==> src/rtl/tmp2_temp_formatter.sv <==
// tmp2_temp_formatter: converts raw TMP2 temperature samples into sign,
// saturated BCD digits (hundreds/tens/ones/tenths) and an overflow flag,
// with a single pending slot for samples arriving during a conversion and
// optional raw min/max trackers.
//
// Optional feature macro: TMP2_FMT_MINMAX_EN (min/max trackers).
//
// state  | meaning
// -------+-----------------------------------------------------------
// IDLE   | waiting for a sample
// ABS    | register sign and 17-bit magnitude of the working sample
// FRAC   | derive tenths and integer part, saturate at 199.9 degC
// DABBLE | 8 shift/add-3 iterations on the 8-bit integer part
// OUT    | outputs valid for one cycle, then load next sample or idle
module tmp2_temp_formatter (
    input  logic        clk,
    input  logic        rst,
    input  logic        valid_i,
    input  logic [15:0] temperature_i,
    input  logic        resolution,
    input  logic        clear_minmax,
    output logic        busy_o,
    output logic        valid_o,
    output logic        sign_o,
    output logic [3:0]  hundreds_o,
    output logic [3:0]  tens_o,
    output logic [3:0]  ones_o,
    output logic [3:0]  tenths_o,
    output logic        ovf_o,
    output logic        overrun_o,
    output logic [15:0] min_o,
    output logic [15:0] max_o
);

    typedef enum logic [2:0] {
        IDLE   = 3'd0,
        ABS    = 3'd1,
        FRAC   = 3'd2,
        DABBLE = 3'd3,
        OUT    = 3'd4
    } state_t;

    state_t      state_q, state_d;

    logic [15:0] work_q, work_d;
    logic        wsign_q, wsign_d;
    logic [16:0] mag_q, mag_d;
    logic [3:0]  wtenths_q, wtenths_d;
    logic        wovf_q, wovf_d;
    logic [19:0] dab_q, dab_d;
    logic [2:0]  cnt_q, cnt_d;
    logic [15:0] pend_q, pend_d;
    logic        pend_vld_q, pend_vld_d;
    logic        overrun_q, overrun_d;

    logic        sign_q, sign_d;
    logic [3:0]  hund_q, hund_d;
    logic [3:0]  tens_q, tens_d;
    logic [3:0]  ones_q, ones_d;
    logic [3:0]  tenths_q, tenths_d;
    logic        ovf_q, ovf_d;

    logic [15:0] masked;
    logic [16:0] sext;
    logic [10:0] frac_prod;
    logic [9:0]  int_raw;
    logic [19:0] dab_adj;
    logic [19:0] dab_next;
    logic        cap_en;
    logic [15:0] cap_val;

    // 13-bit format carries flags in the low three bits; drop them
    assign masked    = resolution ? temperature_i : {temperature_i[15:3], 3'b000};
    assign sext      = {work_q[15], work_q};
    assign frac_prod = {4'b0000, mag_q[6:0]} * 11'd10;
    assign int_raw   = mag_q[16:7];

    // One double-dabble step: add 3 to any BCD digit >= 5, then shift left
    always_comb begin
        dab_adj = dab_q;
        if (dab_q[19:16] >= 4'd5) dab_adj[19:16] = dab_q[19:16] + 4'd3;
        if (dab_q[15:12] >= 4'd5) dab_adj[15:12] = dab_q[15:12] + 4'd3;
        if (dab_q[11:8]  >= 4'd5) dab_adj[11:8]  = dab_q[11:8]  + 4'd3;
        dab_next = {dab_adj[18:0], 1'b0};
    end

    // Next-state, datapath and pending-slot logic
    always_comb begin
        state_d    = state_q;
        work_d     = work_q;
        wsign_d    = wsign_q;
        mag_d      = mag_q;
        wtenths_d  = wtenths_q;
        wovf_d     = wovf_q;
        dab_d      = dab_q;
        cnt_d      = cnt_q;
        pend_d     = pend_q;
        pend_vld_d = pend_vld_q;
        overrun_d  = overrun_q;
        sign_d     = sign_q;
        hund_d     = hund_q;
        tens_d     = tens_q;
        ones_d     = ones_q;
        tenths_d   = tenths_q;
        ovf_d      = ovf_q;
        cap_en     = 1'b0;
        cap_val    = masked;

        // Mid-conversion arrivals go to the pending slot; OUT handles its own
        if (valid_i && (state_q != IDLE) && (state_q != OUT)) begin
            pend_d     = masked;
            pend_vld_d = 1'b1;
            if (pend_vld_q) overrun_d = 1'b1;
        end

        case (state_q)
            IDLE: begin
                if (valid_i) begin
                    work_d  = masked;
                    cap_en  = 1'b1;
                    state_d = ABS;
                end
            end
            ABS: begin
                wsign_d = work_q[15];
                mag_d   = work_q[15] ? (~sext + 17'd1) : sext;
                state_d = FRAC;
            end
            FRAC: begin
                cnt_d = 3'd0;
                if (int_raw > 10'd199) begin
                    wovf_d    = 1'b1;
                    wtenths_d = 4'd9;
                    dab_d     = {12'h000, 8'd199};
                end else begin
                    wovf_d    = 1'b0;
                    wtenths_d = frac_prod[10:7];
                    dab_d     = {12'h000, int_raw[7:0]};
                end
                state_d = DABBLE;
            end
            DABBLE: begin
                dab_d = dab_next;
                cnt_d = cnt_q + 3'd1;
                if (cnt_q == 3'd7) begin
                    sign_d   = wsign_q;
                    hund_d   = dab_next[19:16];
                    tens_d   = dab_next[15:12];
                    ones_d   = dab_next[11:8];
                    tenths_d = wtenths_q;
                    ovf_d    = wovf_q;
                    state_d  = OUT;
                end
            end
            OUT: begin
                if (valid_i) begin
                    work_d     = masked;
                    cap_en     = 1'b1;
                    pend_vld_d = 1'b0;
                    if (pend_vld_q) overrun_d = 1'b1;
                    state_d    = ABS;
                end else if (pend_vld_q) begin
                    work_d     = pend_q;
                    cap_en     = 1'b1;
                    cap_val    = pend_q;
                    pend_vld_d = 1'b0;
                    state_d    = ABS;
                end else begin
                    state_d = IDLE;
                end
            end
            default: state_d = IDLE;
        endcase
    end

    // State register
    always_ff @(posedge clk) begin
        if (rst) state_q <= IDLE;
        else     state_q <= state_d;
    end

    // Working, pending and output registers
    always_ff @(posedge clk) begin
        if (rst) begin
            work_q     <= 16'h0000;
            wsign_q    <= 1'b0;
            mag_q      <= 17'h00000;
            wtenths_q  <= 4'h0;
            wovf_q     <= 1'b0;
            dab_q      <= 20'h00000;
            cnt_q      <= 3'd0;
            pend_q     <= 16'h0000;
            pend_vld_q <= 1'b0;
            overrun_q  <= 1'b0;
            sign_q     <= 1'b0;
            hund_q     <= 4'h0;
            tens_q     <= 4'h0;
            ones_q     <= 4'h0;
            tenths_q   <= 4'h0;
            ovf_q      <= 1'b0;
        end else begin
            work_q     <= work_d;
            wsign_q    <= wsign_d;
            mag_q      <= mag_d;
            wtenths_q  <= wtenths_d;
            wovf_q     <= wovf_d;
            dab_q      <= dab_d;
            cnt_q      <= cnt_d;
            pend_q     <= pend_d;
            pend_vld_q <= pend_vld_d;
            overrun_q  <= overrun_d;
            sign_q     <= sign_d;
            hund_q     <= hund_d;
            tens_q     <= tens_d;
            ones_q     <= ones_d;
            tenths_q   <= tenths_d;
            ovf_q      <= ovf_d;
        end
    end

`ifdef TMP2_FMT_MINMAX_EN
    logic [15:0] min_q, max_q;

    // Min/max trackers; a clear strobe wins over a same-cycle capture
    always_ff @(posedge clk) begin
        if (rst || clear_minmax) begin
            min_q <= 16'h7FFF;
            max_q <= 16'h8000;
        end else if (cap_en) begin
            if ($signed(cap_val) < $signed(min_q)) min_q <= cap_val;
            if ($signed(cap_val) > $signed(max_q)) max_q <= cap_val;
        end
    end

    assign min_o = min_q;
    assign max_o = max_q;
`else
    logic unused_minmax;
    assign unused_minmax = ^{cap_en, cap_val, clear_minmax};
    assign min_o = 16'h0000;
    assign max_o = 16'h0000;
`endif

    assign busy_o     = (state_q != IDLE);
    assign valid_o    = (state_q == OUT);
    assign sign_o     = sign_q;
    assign hundreds_o = hund_q;
    assign tens_o     = tens_q;
    assign ones_o     = ones_q;
    assign tenths_o   = tenths_q;
    assign ovf_o      = ovf_q;
    assign overrun_o  = overrun_q;

endmodule

==> config.mk <==
export PLATFORM = asap7
export DESIGN_NAME = tmp2_temp_formatter
export DESIGN_NICKNAME = d
export VERILOG_FILES = /design/src/rtl/tmp2_temp_formatter.sv
export SDC_FILE = /design/constraint.sdc
export NUM_CORES = 1
export LEC_CHECK = 0
export ABC_CLOCK_PERIOD_IN_PS = 390
export BUFFER_PORTS_ARGS = -buffer_cell BUFx2_ASAP7_75t_R
export CORE_UTILIZATION = 60
export CORNER = BC
export CTS_CLUSTER_SIZE = 14
export DETAILED_ROUTE_END_ITERATION = 7
export PLACE_DENSITY = 0.92
export SLEW_MARGIN = 20
export SYNTH_ARGS = -nofsm -noshare
export SYNTH_HDL_FRONTEND = slang
export SYNTH_SLANG_ARGS = --single-unit
==> constraint.sdc <==
# times in ps, capacitances in fF
create_clock -name clk -period 390 [get_ports clk]
set_clock_uncertainty 15 [all_clocks]
set_input_delay 78 -clock clk [delete_from_list [all_inputs] [get_ports clk]]
set_output_delay 78 -clock clk [all_outputs]
set_load 2 [all_outputs]
# ---- Word-level counts from Yosys, hierarchy flattened
# Index checks and enable logic that the tools add are counted.
dict set report totals {
  elab_cells 74
  regBits 101
  in_bits 21
  output_inout_bits 53
}
dict set report classes {
  n_lt_le_gt_ge 4
  n_bitwise 1
  reduce_logical 9
  mux 28
  multipliers 1
  n_eq_ne 9
  addsub 5
}
# op n
set ops {}
lappend ops {{two-way mux 16 bit} 3}
lappend ops {{one-hot mux 20 bit (2 select lines)} 1}
lappend ops {{one-hot mux 16 bit (2 select lines)} 1}
lappend ops {{adder 17 x 1 -> 17 bit (second input constant)} 1}
lappend ops {{two-way mux 17 bit} 1}
lappend ops {{inverter 17 bit} 1}
lappend ops {{one-hot mux 3 bit (5 select lines)} 1}
lappend ops {{>= comparator 4 x 3 -> 1 bit (second input constant)} 3}
lappend ops {{two-way mux 1 bit} 12}
lappend ops {{two-way mux 3 bit} 4}
lappend ops {{two-way mux 4 bit} 3}
lappend ops {{> comparator 10 x 8 -> 1 bit (second input constant)} 1}
lappend ops {{multiplier 7 x 3 -> 10 bit (second input constant)} 1}
lappend ops {{adder 4 x 2 -> 4 bit (second input constant)} 2}
lappend ops {{two-way mux 8 bit} 1}
lappend ops {{== test 3 x 2 -> 1 bit (second input constant)} 2}
lappend ops {{== test 3 bit (second input constant)} 2}
lappend ops {{one-hot mux 3 bit (2 select lines)} 1}
lappend ops {{!= test 2 bit (second input constant)} 2}
lappend ops {{AND reduction 2 bit} 2}
lappend ops {{nonzero test 2 bit} 2}
lappend ops {{adder 3 x 1 -> 3 bit (second input constant)} 1}
lappend ops {{adder 3 x 2 -> 3 bit (second input constant)} 1}
lappend ops {{== test 3 x 1 -> 1 bit (second input constant)} 1}
lappend ops {{6 further kinds} 7}

# ---- Depth between registers and ports, before layout
# Gate-level depths: netlist of run 1.
dict set report logic_depth {
  word_depth 7
  mapped_depth 7
}

# ---- Worst setup path before layout of run 1
# Ideal clock, no wire load.
dict set report synth_timing {
  kind {reg2reg}
  startpoint {register work_q[4]}
  endpoint {register mag_q[11]}
  stages_incl_launch_ff 7
  arrival_time_ps 177.2
  setup_slack_ps 182.5
  t_required_ps 359.6
  setup_time_ps 15.4
  cell_sequence {DFFHQNx1 -> AND5x2 -> AND3x1 -> BUFx6f -> AND3x4 -> OR4x1 -> AND4x2}
}
dict set report synth_via {
  elab_chain_len 3
}
# item line
set synth_rtl {}
lappend synth_rtl {{from (decl)} 45} ;# logic [15:0] work_q, work_d;
lappend synth_rtl {{from (signal assigned)} 202} ;# work_q <= work_d;
lappend synth_rtl {{inverter 17 bit} 126} ;# mag_d = work_q[15] ? (~sext + 17'd1) : sext;
lappend synth_rtl {{adder 17 x 1 -> 17 bit} 126}
lappend synth_rtl {{two-way mux 17 bit} 126}
lappend synth_rtl {{to (signal assigned)} 204} ;# mag_q <= mag_d;
lappend synth_rtl {{to (decl)} 47} ;# logic [16:0] mag_q, mag_d;
# No other way between the ends.
# A chain may end at the register's enable or synchronous reset.

# ---- Worst setup path after layout of run 1
dict set report layout_timing {
  startpoint {register state_q[0]}
  endpoint {output valid_o}
}
dict set report layout_via {
  elab_chain_len 1
}
# item line
set layout_rtl {}
lappend layout_rtl {{from (decl)} 43} ;# state_t state_q, state_d;
lappend layout_rtl {{from (signal assigned)} 179} ;# else state_q <= state_d;
lappend layout_rtl {{== test 3 bit} 245} ;# assign valid_o = (state_q == OUT);
lappend layout_rtl {{to (decl)} 23} ;# output logic valid_o,
# No other way between the ends.

==> qor.yml, run 1 <==
finish:
  antennaDiodeCount: 0
  finish.instance_area_sq_um: 78.7
  fin_cells: 688
  drive_gt1_frac: 0.314
  fill_cells: 616
  multi_input_area_sq_um: 38.5
  ff_latch_area_sq_um: 29.2
  final_core_util: 0.636
  fin_nets: 622
  syn2layout_area_growth_pct: 3.85
logic_synthesis:
  yosys-top-cells-area: "DFFHQNx1 (38%), OA211x2 (9.8%), NAND2x1 (6.9%)"
  netlist_area_sq_um: 75.8
  synth_largest_area_cell: "DFFHQNx1"
  synth-seq-cells: 100
  ys.flop_type: "DFFHQNx1"
  synthAdderAreaFrac: 0.00173
  avgSynthCellArea_sq_um: 0.128
  synth_cell_types: 38
  synth_compound_area_frac: 0.272
  synth_comb_area_leader: "compound AO/OA/AOI/OAI gates"
  yosys-top-cells-count: "DFFHQNx1 (100), BUFx2 (66), OA211x2 (64)"
  yosysMostFrequentCell: "DFFHQNx1"
  yosys.area_share.simple: 0.212
  synthXorXnorAreaFrac: 0.0233
  yosys.area.top_type_share: 0.385
  postSynthCellCount: 591
  yosysSeqAreaShare: 0.385
  synth_warnings: 1
  synth-async-reset-ratio: 0
place:
  io_buffer_count: 40
  place_inst: 672
  dpl.hpwl_microns: 843
  dpl_cell_area_sq_um: 76.9
  place.gp.congestion: 0.526
die:
  core.rowCount: 41
  die_h_microns: 13.2
  io_pins: 74
  die_x_microns: 13.2
  start_util: 0.613
  die_area_sq_um: 175
  core_sq_um: 124
sta:
  setup_viol: 0
  tightest_slew_ps: 187
  min_period_over_period: 0.759
  fin_crit_ps: 296
  finalHoldViolCount: 0
  tns_ps: 0
  rsz0062_at_grt: "no"
  relSlewSlack: 0.416
  slew_viol_final: 0
  max_freq_mhz: 3380
detailed_routing:
  via_per_inst: 7.22
  ant_nets: 0
  drc_errors: 0
  routedWlPerCell_microns: 1.71
  drt-total-wl_mm: 1.18
  dr.pass1.iters: 4
  vias: 4964
  drtIter0Drc: 166
clocking:
  worstSkewPairLatency_ps: 49
  hold_buffers: 0
  cts_made_buffers: 9
  root_buffer: "BUFx4"
  cts.htree.levels: 3
  clkSinkCount: 100
  cts_resized: 0
  clk_pin_slew_ps: 21
  cts_setup_buffers: 0
  cts_tree: "done"
  clockBufferDepth: 2
pwr:
  leakage_uw: 0.0480
  fin_total_pwr_uw: 867
  ir_drop_mv: 4.49
  powerDensity_mw_per_mm2: 11000
flow_run:
  cap_violations: 0
critical_path:
  crit_family: "flip-flops"
  worstPathCellList: "NAND2x2 -> NOR2x1 -> BUFx2"
  crit_path_end_kind: "output pin"
  critPathBufInv: 1
  cp.required_ps: 297
  crit_type: "register to output pin"
  arrival_ps: 203
  crit_slowest_cell: "DFFHQNx1"
  r2r_slack_ps: 112
  slowest_delay_ps: 74
  startpoint_type: "register"
  cp_max_fo: 16
grt:
  grtUsageTotal: 0.0836
  grt_overflow: 0
  grt_pass1_vias: 4637
  grt_pass1_wl_mm: 2.02
  grt_max_degree: 76
hold_path:
  hold_path_class: "register to register"
run_status:
  status: "finished, final reports clean"
[per-stage QoR]
stage	setup WS (ps)	hold slack, ps
floorplan	182	20.3
global placement	119	21.6
detailed placement	114	21.5
CTS	93.5	21.6
global route	85.1	23.5
finish	93.9	20.4
[registers in the layout, summed over array words and instances, names as in the netlist, 3 cells and up]
signal,count
pend_q,16
wtenths_q,4
tenths_o,4
tens_o,4
mag_q,16
hundreds_o,4
work_q,16
ones_o,4
state_q,3
cnt_q,3
dab_q,20
[path summary, 6_finish.rpt]
path,start,end,cells past startpoint
worst max-delay path,state_q[0]$_SDFFE_PP0P_,valid_o,3
worst min-delay path,mag_q[13]$_SDFFE_PP0P_,dab_q[6]$_SDFFE_PP0P_,1
worst max register to register,state_q[0]$_SDFFE_PP0P_,work_q[5]$_SDFFE_PP0P_,3
worst min register to register,mag_q[13]$_SDFFE_PP0P_,dab_q[6]$_SDFFE_PP0P_,1
[kinds of logic (layout without fill, tap and decap cells)]
family	after synthesis	count (layout)
AOI/OAI and AO/OA	181	181
and+or+nand+nor	174	174
buffers and inverters	123	107
DFF	100	100
xor gates and xnor gates	11	11
adders and majority gates	1	1
other	1	32
[power by group]
part           switching [uW]  internal [uW]
sequential               37.9            426
combinational            84.2           89.3
clock                     121            109
[metal layers]
metal / up-vias / GRT usage / wire length, microns
M1: 2003 / - / -
M2: 2651 / 0.188 / 458
M3: 262 / 0.170 / 583
M4: 48 / 0.0241 / 101
M5: 0 / 0.0268 / 34
M6: 0 / 0 / 0
M7: - / 0 / 0
[placed cells by master (no fill, tap or decap), types with 5 or more instances in the layout]
cell type / Yosys / layout
AOI21x1: 14 / 14
OA21x2: 16 / 16
INVx1: 46 / 46
NAND2x1: 60 / 60
TIELOx1: 1 / 32
OAI21x1: 7 / 7
OR3x1: 26 / 26
AND2x2: 21 / 21
OR2x2: 6 / 6
DFFHQNx1: 100 / 100
XOR2x2: 5 / 5
AOI211x1: 9 / 9
AO21x1: 51 / 51
OA211x2: 64 / 64
XNOR2x2: 6 / 6
BUFx4: 0 / 9
NOR2x1: 25 / 25
BUFx2: 66 / 44
OAI22x1: 7 / 7
AND3x1: 18 / 18
[worst register-to-register path: cells and delay by family, from the launching register on]
| family | cells | stage delay [ps] |
|---|---|---|
| AOI/OAI and AO/OA | 2 | 140 |
| DFF | 1 | 74 |
| and+or+nand+nor | 1 | 40 |
[layout make-up]
| class | count | share of cell area |
|---|---|---|
| Tap cell | 82 | 0.0304 |
| Timing Repair Buffer | 45 | 0.0433 |
| Tie cell | 32 | 0.0178 |
| Inverter | 46 | 0.0256 |
| Clock buffer | 16 | 0.0228 |
| Sequential cell | 100 | 0.370 |
| Multi-Input combinational cell | 367 | 0.490 |
No activity file was read; power rests on OpenSTA's default activity.
==> run 2: changes to the inputs <==
--- a/config.mk
+++ b/config.mk
@@ -5,13 +5,13 @@
 export SDC_FILE = /design/constraint.sdc
 export NUM_CORES = 1
 export LEC_CHECK = 0
-export ABC_CLOCK_PERIOD_IN_PS = 390
+export ABC_CLOCK_PERIOD_IN_PS = 240
 export BUFFER_PORTS_ARGS = -buffer_cell BUFx2_ASAP7_75t_R
-export CORE_UTILIZATION = 60
+export CORE_UTILIZATION = 53
 export CORNER = BC
 export CTS_CLUSTER_SIZE = 14
 export DETAILED_ROUTE_END_ITERATION = 7
-export PLACE_DENSITY = 0.92
+export PLACE_DENSITY = 0.86
 export SLEW_MARGIN = 20
 export SYNTH_ARGS = -nofsm -noshare
 export SYNTH_HDL_FRONTEND = slang
==> constraint.sdc (replaced) <==
# times in ps, capacitances in fF
create_clock -name clk -period 240 [get_ports clk]
set_clock_uncertainty 15 [all_clocks]
set_input_delay 48 -clock clk [delete_from_list [all_inputs] [get_ports clk]]
set_output_delay 48 -clock clk [all_outputs]
set_load 2 [all_outputs]
==> qor.yml, run 2 (same netlist as run 1, synthesis figures left out) <==
clocking:
  root_buffer: "BUFx4"
  clockBufferDepth: 2  # unchanged
  worstSkewPairLatency_ps: 49  # about the same
  cts.htree.levels: 3  # unchanged
  clkSinkCount: 100  # unchanged
  cts_made_buffers: 9  # unchanged
  cts_tree: "done"
  clk_pin_slew_ps: 22  # about the same
sta:
  tightest_slew_ps: 92.4  # -94.4 ps
  worst_slack_ps: 9.33  # -84.6 ps
  relSlewSlack: 0.711  # +0.295
  rsz0062_at_grt: "no"
  setup_viol: 0  # unchanged
  fin_crit_ps: 231
  min_period_over_period: 0.961
  max_freq_mhz: 4340
  finalHoldViolCount: 0  # unchanged
  tns_ps: 0  # unchanged
  slew_viol_final: 0  # unchanged
detailed_routing:
  ant_nets: 0  # unchanged
  wl_m2_microns: 482  # +5.2%
  drt-total-wl_mm: 1.24  # +5.1%
  vias: 5030  # +1.3%
  dr.pass1.iters: 4  # unchanged
  via_per_inst: 6.96  # -3.6%
  routedWlPerCell_microns: 1.71  # about the same
  drc_errors: 0  # unchanged
  drtIter0Drc: 93  # -44%
  route.m4.wl_microns: 108  # +6.9%
  m3WireLength_microns: 609  # +4.5%
hold_path:
  hold_path_class: "primary input to register"
  min_to: "pend_q[4]$_SDFFE_PP0P_"
  min_from: "temperature_i[4]"
  hold_depth: 2  # +1
critical_path:
  crit_path_end_kind: "output pin"
  crit_family: "flip-flops"
  cp_max_fo: 8  # -8
  worstPathCellList: "NAND2x2 -> BUFx3 -> NOR2x1 -> BUFx2"
  r2r_slack_ps: 18  # -94 ps
  slowest_delay_ps: 52  # -22 ps
  critPathBufInv: 2  # +1
  cp.required_ps: 177  # -120 ps
  arrival_ps: 168  # -35 ps
  reg2reg_depth: 7  # +4
  r2r_start: "state_q[0]$_SDFFE_PP0P_"
  crit_slowest_cell: "DFFHQNx2"
  r2r-end: "tenths_o[1]$_SDFFE_PP0P_"
  crit_type: "register to output pin"
  startpoint_type: "register"
run_status:
  status: "finished, final reports clean"
place:
  dpl.hpwl_microns: 911  # +8.1%
  io_buffer_count: 40  # unchanged
  place.gp.congestion: 0.523  # -0.61%
  pre_cts_ws_ps: 20.5  # -93.8 ps
pwr:
  swShare: 0.293  # +0.0127
  pwr-share-comb: 0.223  # +0.023
  p_seq_frac: 0.525  # -0.010
  powerDensity_mw_per_mm2: 17300  # +57%
  p_switching_uw: 414  # +70%
  leakage_uw: 0.0511  # +6.4%
  p_int_uw: 998  # +60%
  power_frac_clock: 0.251  # -0.014
  ir_drop_mv: 5.77  # +29%
finish:
  fin_nets: 653  # +5.0%
  antennaDiodeCount: 0  # unchanged
  final_cell_mix: "DFFHQNx1 (98), OA211x2 (64), NAND2x1 (60)"
  mostFrequentLayoutCell: "DFFHQNx1"
  regMostFlops: "dab_q"
  syn2layout_area_growth_pct: 7.64
  fill_cells: 679  # +10%
  drive_gt1_frac: 0.350  # +0.0365
  largest_reg_flops: 20  # unchanged
grt:
  grtUsageTotal: 0.0792  # -0.00444
  grt_pass1_wl_mm: 2.08  # +2.8%
  grt_max_degree: 36  # -53%
  grt_overflow: 0  # unchanged
  grt_pass1_vias: 4693  # +1.2%
die:
  die_area_sq_um: 195  # +11%
  die_x_microns: 14.0  # +5.4%
  io_pins: 74  # unchanged
  core.rowCount: 43  # +4.9%
  start_util: 0.550  # -0.0630
  core_sq_um: 138  # +11%
  die_h_microns: 14.0  # +5.4%
flow_run:
  cap_violations: 0  # unchanged
[run 2: stage by stage]
step | utilization | instances | total power [uW] | cell area [sq um] | hold slack [ps]
3_3_place_gp | 0.574 | 698 | 1070 | 79.2 | 22.0
6_report | 0.592 | 723 | 1410 | 81.6 | 3.00
2_1_floorplan | - | 622 | 1050 | 77.2 | 20.3
4_1_cts | 0.588 | 716 | 1410 | 81.1 | 1.86
3_5_place_dp | 0.574 | 698 | 1070 | 79.2 | 21.6
5_1_grt | 0.592 | 723 | 1450 | 81.6 | 0.279
[run 2: metal layers]
metal | track usage | part of all wire
M7 | 0 | 0
M5 | 0.0241 | 0.031
M2 | 0.175 | 0.39
M3 | 0.159 | 0.49
M4 | 0.0292 | 0.087
M6 | 0 | 0
[run 2: what timing repair did]
action,in CTS,in global routing
resized for setup,1,1
endpoints found under the setup margin,1,1
hold buffers,0,6
setup buffers,2,1
gates cloned,0,0
hold endpoints to repair,0,6
[run 2: cell type report]
| cell class | instances | area (sq um) | area share |
|---|---|---|---|
| multi-input combinational | 367 | 38.5 | 0.472 |
| clock buffer | 14 | 1.44 | 0.0177 |
| timing repair buffer | 76 | 6.27 | 0.0768 |
| tie | 32 | 1.40 | 0.0172 |
| sequential | 100 | 29.2 | 0.358 |
| inverter | 46 | 2.01 | 0.0247 |
| clock inverter | 2 | 0.219 | 0.00268 |
| tap | 86 | 2.51 | 0.0307 |
[run 2: how the worst max path moves through the flow]
stage / startpoint / slack [ps] / endpoint / cells after the start
after floorplan: work_q[4]$_SDFFE_PP0P_ / 32 / mag_q[11]$_SDFFE_PP0P_ / 6
after global placement: state_q[0]$_SDFFE_PP0P_ / 21 / work_q[3]$_SDFFE_PP0P_ / 6
after detailed placement: state_q[0]$_SDFFE_PP0P_ / 21 / work_q[3]$_SDFFE_PP0P_ / 6
after CTS: state_q[1]$_SDFFE_PP0P_ / 3 / valid_o / 4
after global routing: state_q[1]$_SDFFE_PP0P_ / 4 / valid_o / 4
final: state_q[1]$_SDFFE_PP0P_ / 9 / valid_o / 4
[run 2: power by group through the flow]
| stage | Sequential [uW] | Combinational, uW | Clock (uW) |
|---|---|---|---|
| CTS | 742 | 311 | 356 |
| detailed placement | 768 | 305 | 0 |
| global placement | 767 | 301 | 0 |
| finish | 741 | 315 | 355 |
| floorplan | 756 | 296 | 0 |
| global route | 745 | 330 | 373 |
==> run 3: changes to the inputs <==
--- a/config.mk
+++ b/config.mk
@@ -5,8 +5,10 @@
 export SDC_FILE = /design/constraint.sdc
 export NUM_CORES = 1
 export LEC_CHECK = 0
+export ABC_AREA = 1
 export ABC_CLOCK_PERIOD_IN_PS = 240
 export BUFFER_PORTS_ARGS = -buffer_cell BUFx2_ASAP7_75t_R
+export CORE_MARGIN = 3
 export CORE_UTILIZATION = 53
 export CORNER = BC
 export CTS_CLUSTER_SIZE = 14
==> qor.yml, run 3 <==
sta:
  rsz0062_at_grt: "no"
  setup_viol: 0  # unchanged
  worst_slack_ps: 11.0  # +1.68 ps
  holdWs_ps: 5.26  # +2.25 ps
  fin_crit_ps: 229  # -1.68 ps
  finalHoldViolCount: 0  # unchanged
  max_freq_mhz: 4370  # +0.73%
  min_period_over_period: 0.954  # -0.00699
  relSlewSlack: 0.738  # +0.0270
  tns_ps: 0  # unchanged
  tightest_slew_ps: 83.7  # -8.63 ps
  slew_viol_final: 0  # unchanged
detailed_routing:
  m3WireLength_microns: 666  # +9.4%
  via_per_inst: 6.70  # -3.7%
  drc_errors: 0  # unchanged
  ant_nets: 0  # unchanged
  wl_m2_microns: 525  # +8.9%
  dr.pass1.iters: 2  # -2
  drtIter0Drc: 141  # +52%
  routedWlPerCell_microns: 1.86  # +8.7%
  route.m4.wl_microns: 160  # +48%
  vias: 4991  # -0.78%
  drt-total-wl_mm: 1.39  # +12%
critical_path:
  r2r_start: "state_q[2]$_SDFFE_PP0P_"
  slowest_delay_ps: 54  # +2 ps
  crit_slowest_cell: "DFFHQNx1"
  startpoint_type: "register"
  worstPathCellList: "NAND2x2 -> NOR2x2 -> BUFx2"
  crit_path_end_kind: "output pin"
  reg2reg_depth: 6  # -1
  r2r-end: "tenths_o[3]$_SDFFE_PP0P_"
  crit_type: "register to output pin"
  cp.required_ps: 177  # about the same
  cp_max_fo: 6  # -2
  r2r_slack_ps: 27  # +9 ps
  arrival_ps: 166  # -2 ps
pwr:
  p_seq_frac: 0.467  # -0.058
  p_int_uw: 1130  # +14%
  pwr-share-comb: 0.284  # +0.061
  power_frac_clock: 0.250  # about the same
  swShare: 0.326  # +0.0330
  p_switching_uw: 548  # +32%
  powerDensity_mw_per_mm2: 20200  # +17%
  leakage_uw: 0.0498  # -2.6%
  ir_drop_mv: 8.85  # +53%
finish:
  fin_cells: 745  # +3.0%
  final_cell_mix: "DFFHQNx1 (100), INVx1 (65), AOI21x1 (61)"
  multi_input_area_sq_um: 39.0  # +1.3%
  drive_gt1_frac: 0.322  # -0.0284
  antennaDiodeCount: 0  # unchanged
  fin_nets: 675  # +3.4%
  ff_latch_area_sq_um: 29.2  # -0.10%
  syn2layout_area_growth_pct: 7.96
  regMostFlops: "dab_q"
  largest_reg_flops: 20  # unchanged
  fill_cells: 689  # +1.5%
  final_core_util: 0.598  # +0.00672
  mostFrequentLayoutCell: "DFFHQNx1"
grt:
  grt_pass1_wl_mm: 2.26  # +8.5%
  grt_overflow: 0  # unchanged
  grtUsageTotal: 0.0517  # -0.0275
  grt_pass1_vias: 4798  # +2.2%
  grt_max_degree: 54  # +50%
die:
  die_x_microns: 18.1  # +29%
  core_sq_um: 139  # +0.91%
  core.rowCount: 43  # unchanged
  die_h_microns: 18.1  # +29%
  start_util: 0.554  # +0.00458
  die_area_sq_um: 326  # +67%
  io_pins: 74  # unchanged
clocking:
  cts_resized: 0  # -1
  cts.htree.levels: 3  # unchanged
  cts_made_buffers: 9  # unchanged
  worstSkewPairLatency_ps: 51  # about the same
  clkSinkCount: 100  # unchanged
  cts_setup_buffers: 0  # -2
  clk_pin_slew_ps: 22  # about the same
  clockBufferDepth: 2  # unchanged
  cts_tree: "done"
  root_buffer: "BUFx4"
place:
  dpl.hpwl_mm: 1.05  # +15%
  place_inst: 713  # +2.1%
  pre_cts_ws_ps: 25.2  # +4.64 ps
  place.gp.congestion: 0.531  # +1.6%
  io_buffer_count: 40  # unchanged
logic_synthesis:
  synth_warnings: 1  # unchanged
  yosysSeqAreaShare: 0.378  # -0.00662
  ys.flop_type: "DFFHQNx1"
  yosys.area.top_type_share: 0.378  # -0.00662
  synth-async-reset-ratio: 0  # unchanged
  yosysMostFrequentCell: "DFFHQNx1"
  synth-seq-cells: 100  # unchanged
  synth_largest_area_cell: "DFFHQNx1"
  netlist_area_sq_um: 77.1  # +1.8%
  avgSynthCellArea_sq_um: 0.127  # -0.60%
  yosys-top-cells-area: "DFFHQNx1 (38%), AOI21x1 (9.2%), AO21x1 (6.5%)"
  postSynthCellCount: 605  # +2.4%
  synth_cell_types: 37  # -2.6%
  yosys-top-cells-count: "DFFHQNx1 (100), INVx1 (65), AOI21x1 (61)"
hold_path:
  hold_depth: 3  # +1
  min_from: "resolution"
  hold_path_class: "primary input to register"
  min_to: "pend_q[2]$_SDFFE_PP0P_"
run_status:
  status: "finished, final reports clean"
flow_run:
  cap_violations: 0  # unchanged
run 3: changes by cell type after synthesis, sizes merged, moves of 5 or more:
| cell | previous run | this run |
|---|---|---|
| AO21 | 51 | 57 |
| AO22 | 0 | 8 |
| AOI21 | 14 | 61 |
| BUF | 77 | 66 |
| INV | 46 | 73 |
| NAND2 | 61 | 50 |
| NAND3 | 0 | 5 |
| OA21 | 16 | 42 |
| OA211 | 64 | 23 |
| OAI22 | 7 | 1 |
| OR3 | 29 | 0 |
| XOR2 | 5 | 15 |
run 3: worst max-delay path by stage:
stage                            start                endpoint  slack (ps)
5_1_grt        state_q[1]$_SDFFE_PP0P_                  busy_o           4
4_1_cts        state_q[1]$_SDFFE_PP0P_                 valid_o           9
2_1_floorplan  state_q[1]$_SDFFE_PP0P_  tens_o[2]$_SDFFE_PP0P_          37
3_3_place_gp   state_q[1]$_SDFFE_PP0P_  work_q[2]$_SDFFE_PP0P_          27
3_5_place_dp   state_q[1]$_SDFFE_PP0P_  work_q[2]$_SDFFE_PP0P_          25
6_report       state_q[1]$_SDFFE_PP0P_                 valid_o          11
run 3: critical path, delay by kind of cell (launching register included):
| family | cells | cell delay, ps |
|---|---|---|
| buf+inv | 1 | 21 |
| simple gates | 2 | 40 |
| flops | 1 | 54 |
run 3: power groups by stage:
stage                     Clock [uW]  Sequential, uW  Combinational [uW]
after floorplan                    0             800                 461
after global placement             0             809                 462
after detailed placement           0             811                 469
after CTS                        421             785                 477
after global routing             439             790                 500
final                            419             785                 477
run 3: final cells by class:
| cell class | count | share of cell area |
|---|---|---|
| clock buffer | 13 | 0.0214 |
| clock inverter | 3 | 0.00350 |
| inverter | 73 | 0.0408 |
| multi-input combinational | 365 | 0.469 |
| sequential | 100 | 0.350 |
| tap | 86 | 0.0301 |
| tie | 32 | 0.0168 |
| timing repair buffer | 73 | 0.0683 |
run 3: kinds of logic (layout without fill, tap and decap cells):
family / after synthesis / after routing / share of synthesized area
AND/OR/NAND/NOR: 131 / 131 / 0.163
XOR/XNOR: 17 / 17 / 0.0353
buffers and inverters: 139 / 162 / 0.115
flip-flops: 100 / 100 / 0.378
other: 1 / 32 / 0.000567
AO/OA/AOI/OAI: 217 / 217 / 0.308
run 3: stage by stage:
stage	power, uW	area, sq um
3_5_place_dp	1280	80.0
5_1_grt	1730	83.3
6_report	1680	83.3
2_1_floorplan	1260	78.5
4_1_cts	1680	83.3
3_3_place_gp	1270	80.0
run 3: repair_timing:
item	4_1_cts	5_1_grt
endpoints found under the hold margin	16	0
hold buffers	16	0
endpoints found under the setup margin	0	0
run 3: metal layers:
| layer | vias up | global-route usage | part of all wire |
|---|---|---|---|
| M6 | 0 | 0 | 0 |
| M3 | 239 | 0.103 | 0.48 |
| M4 | 47 | 0.0280 | 0.12 |
| M1 | 2049 | - | - |
| M2 | 2656 | 0.108 | 0.38 |
| M7 | - | 0 | 0 |
| M5 | 0 | 0.0122 | 0.025 |
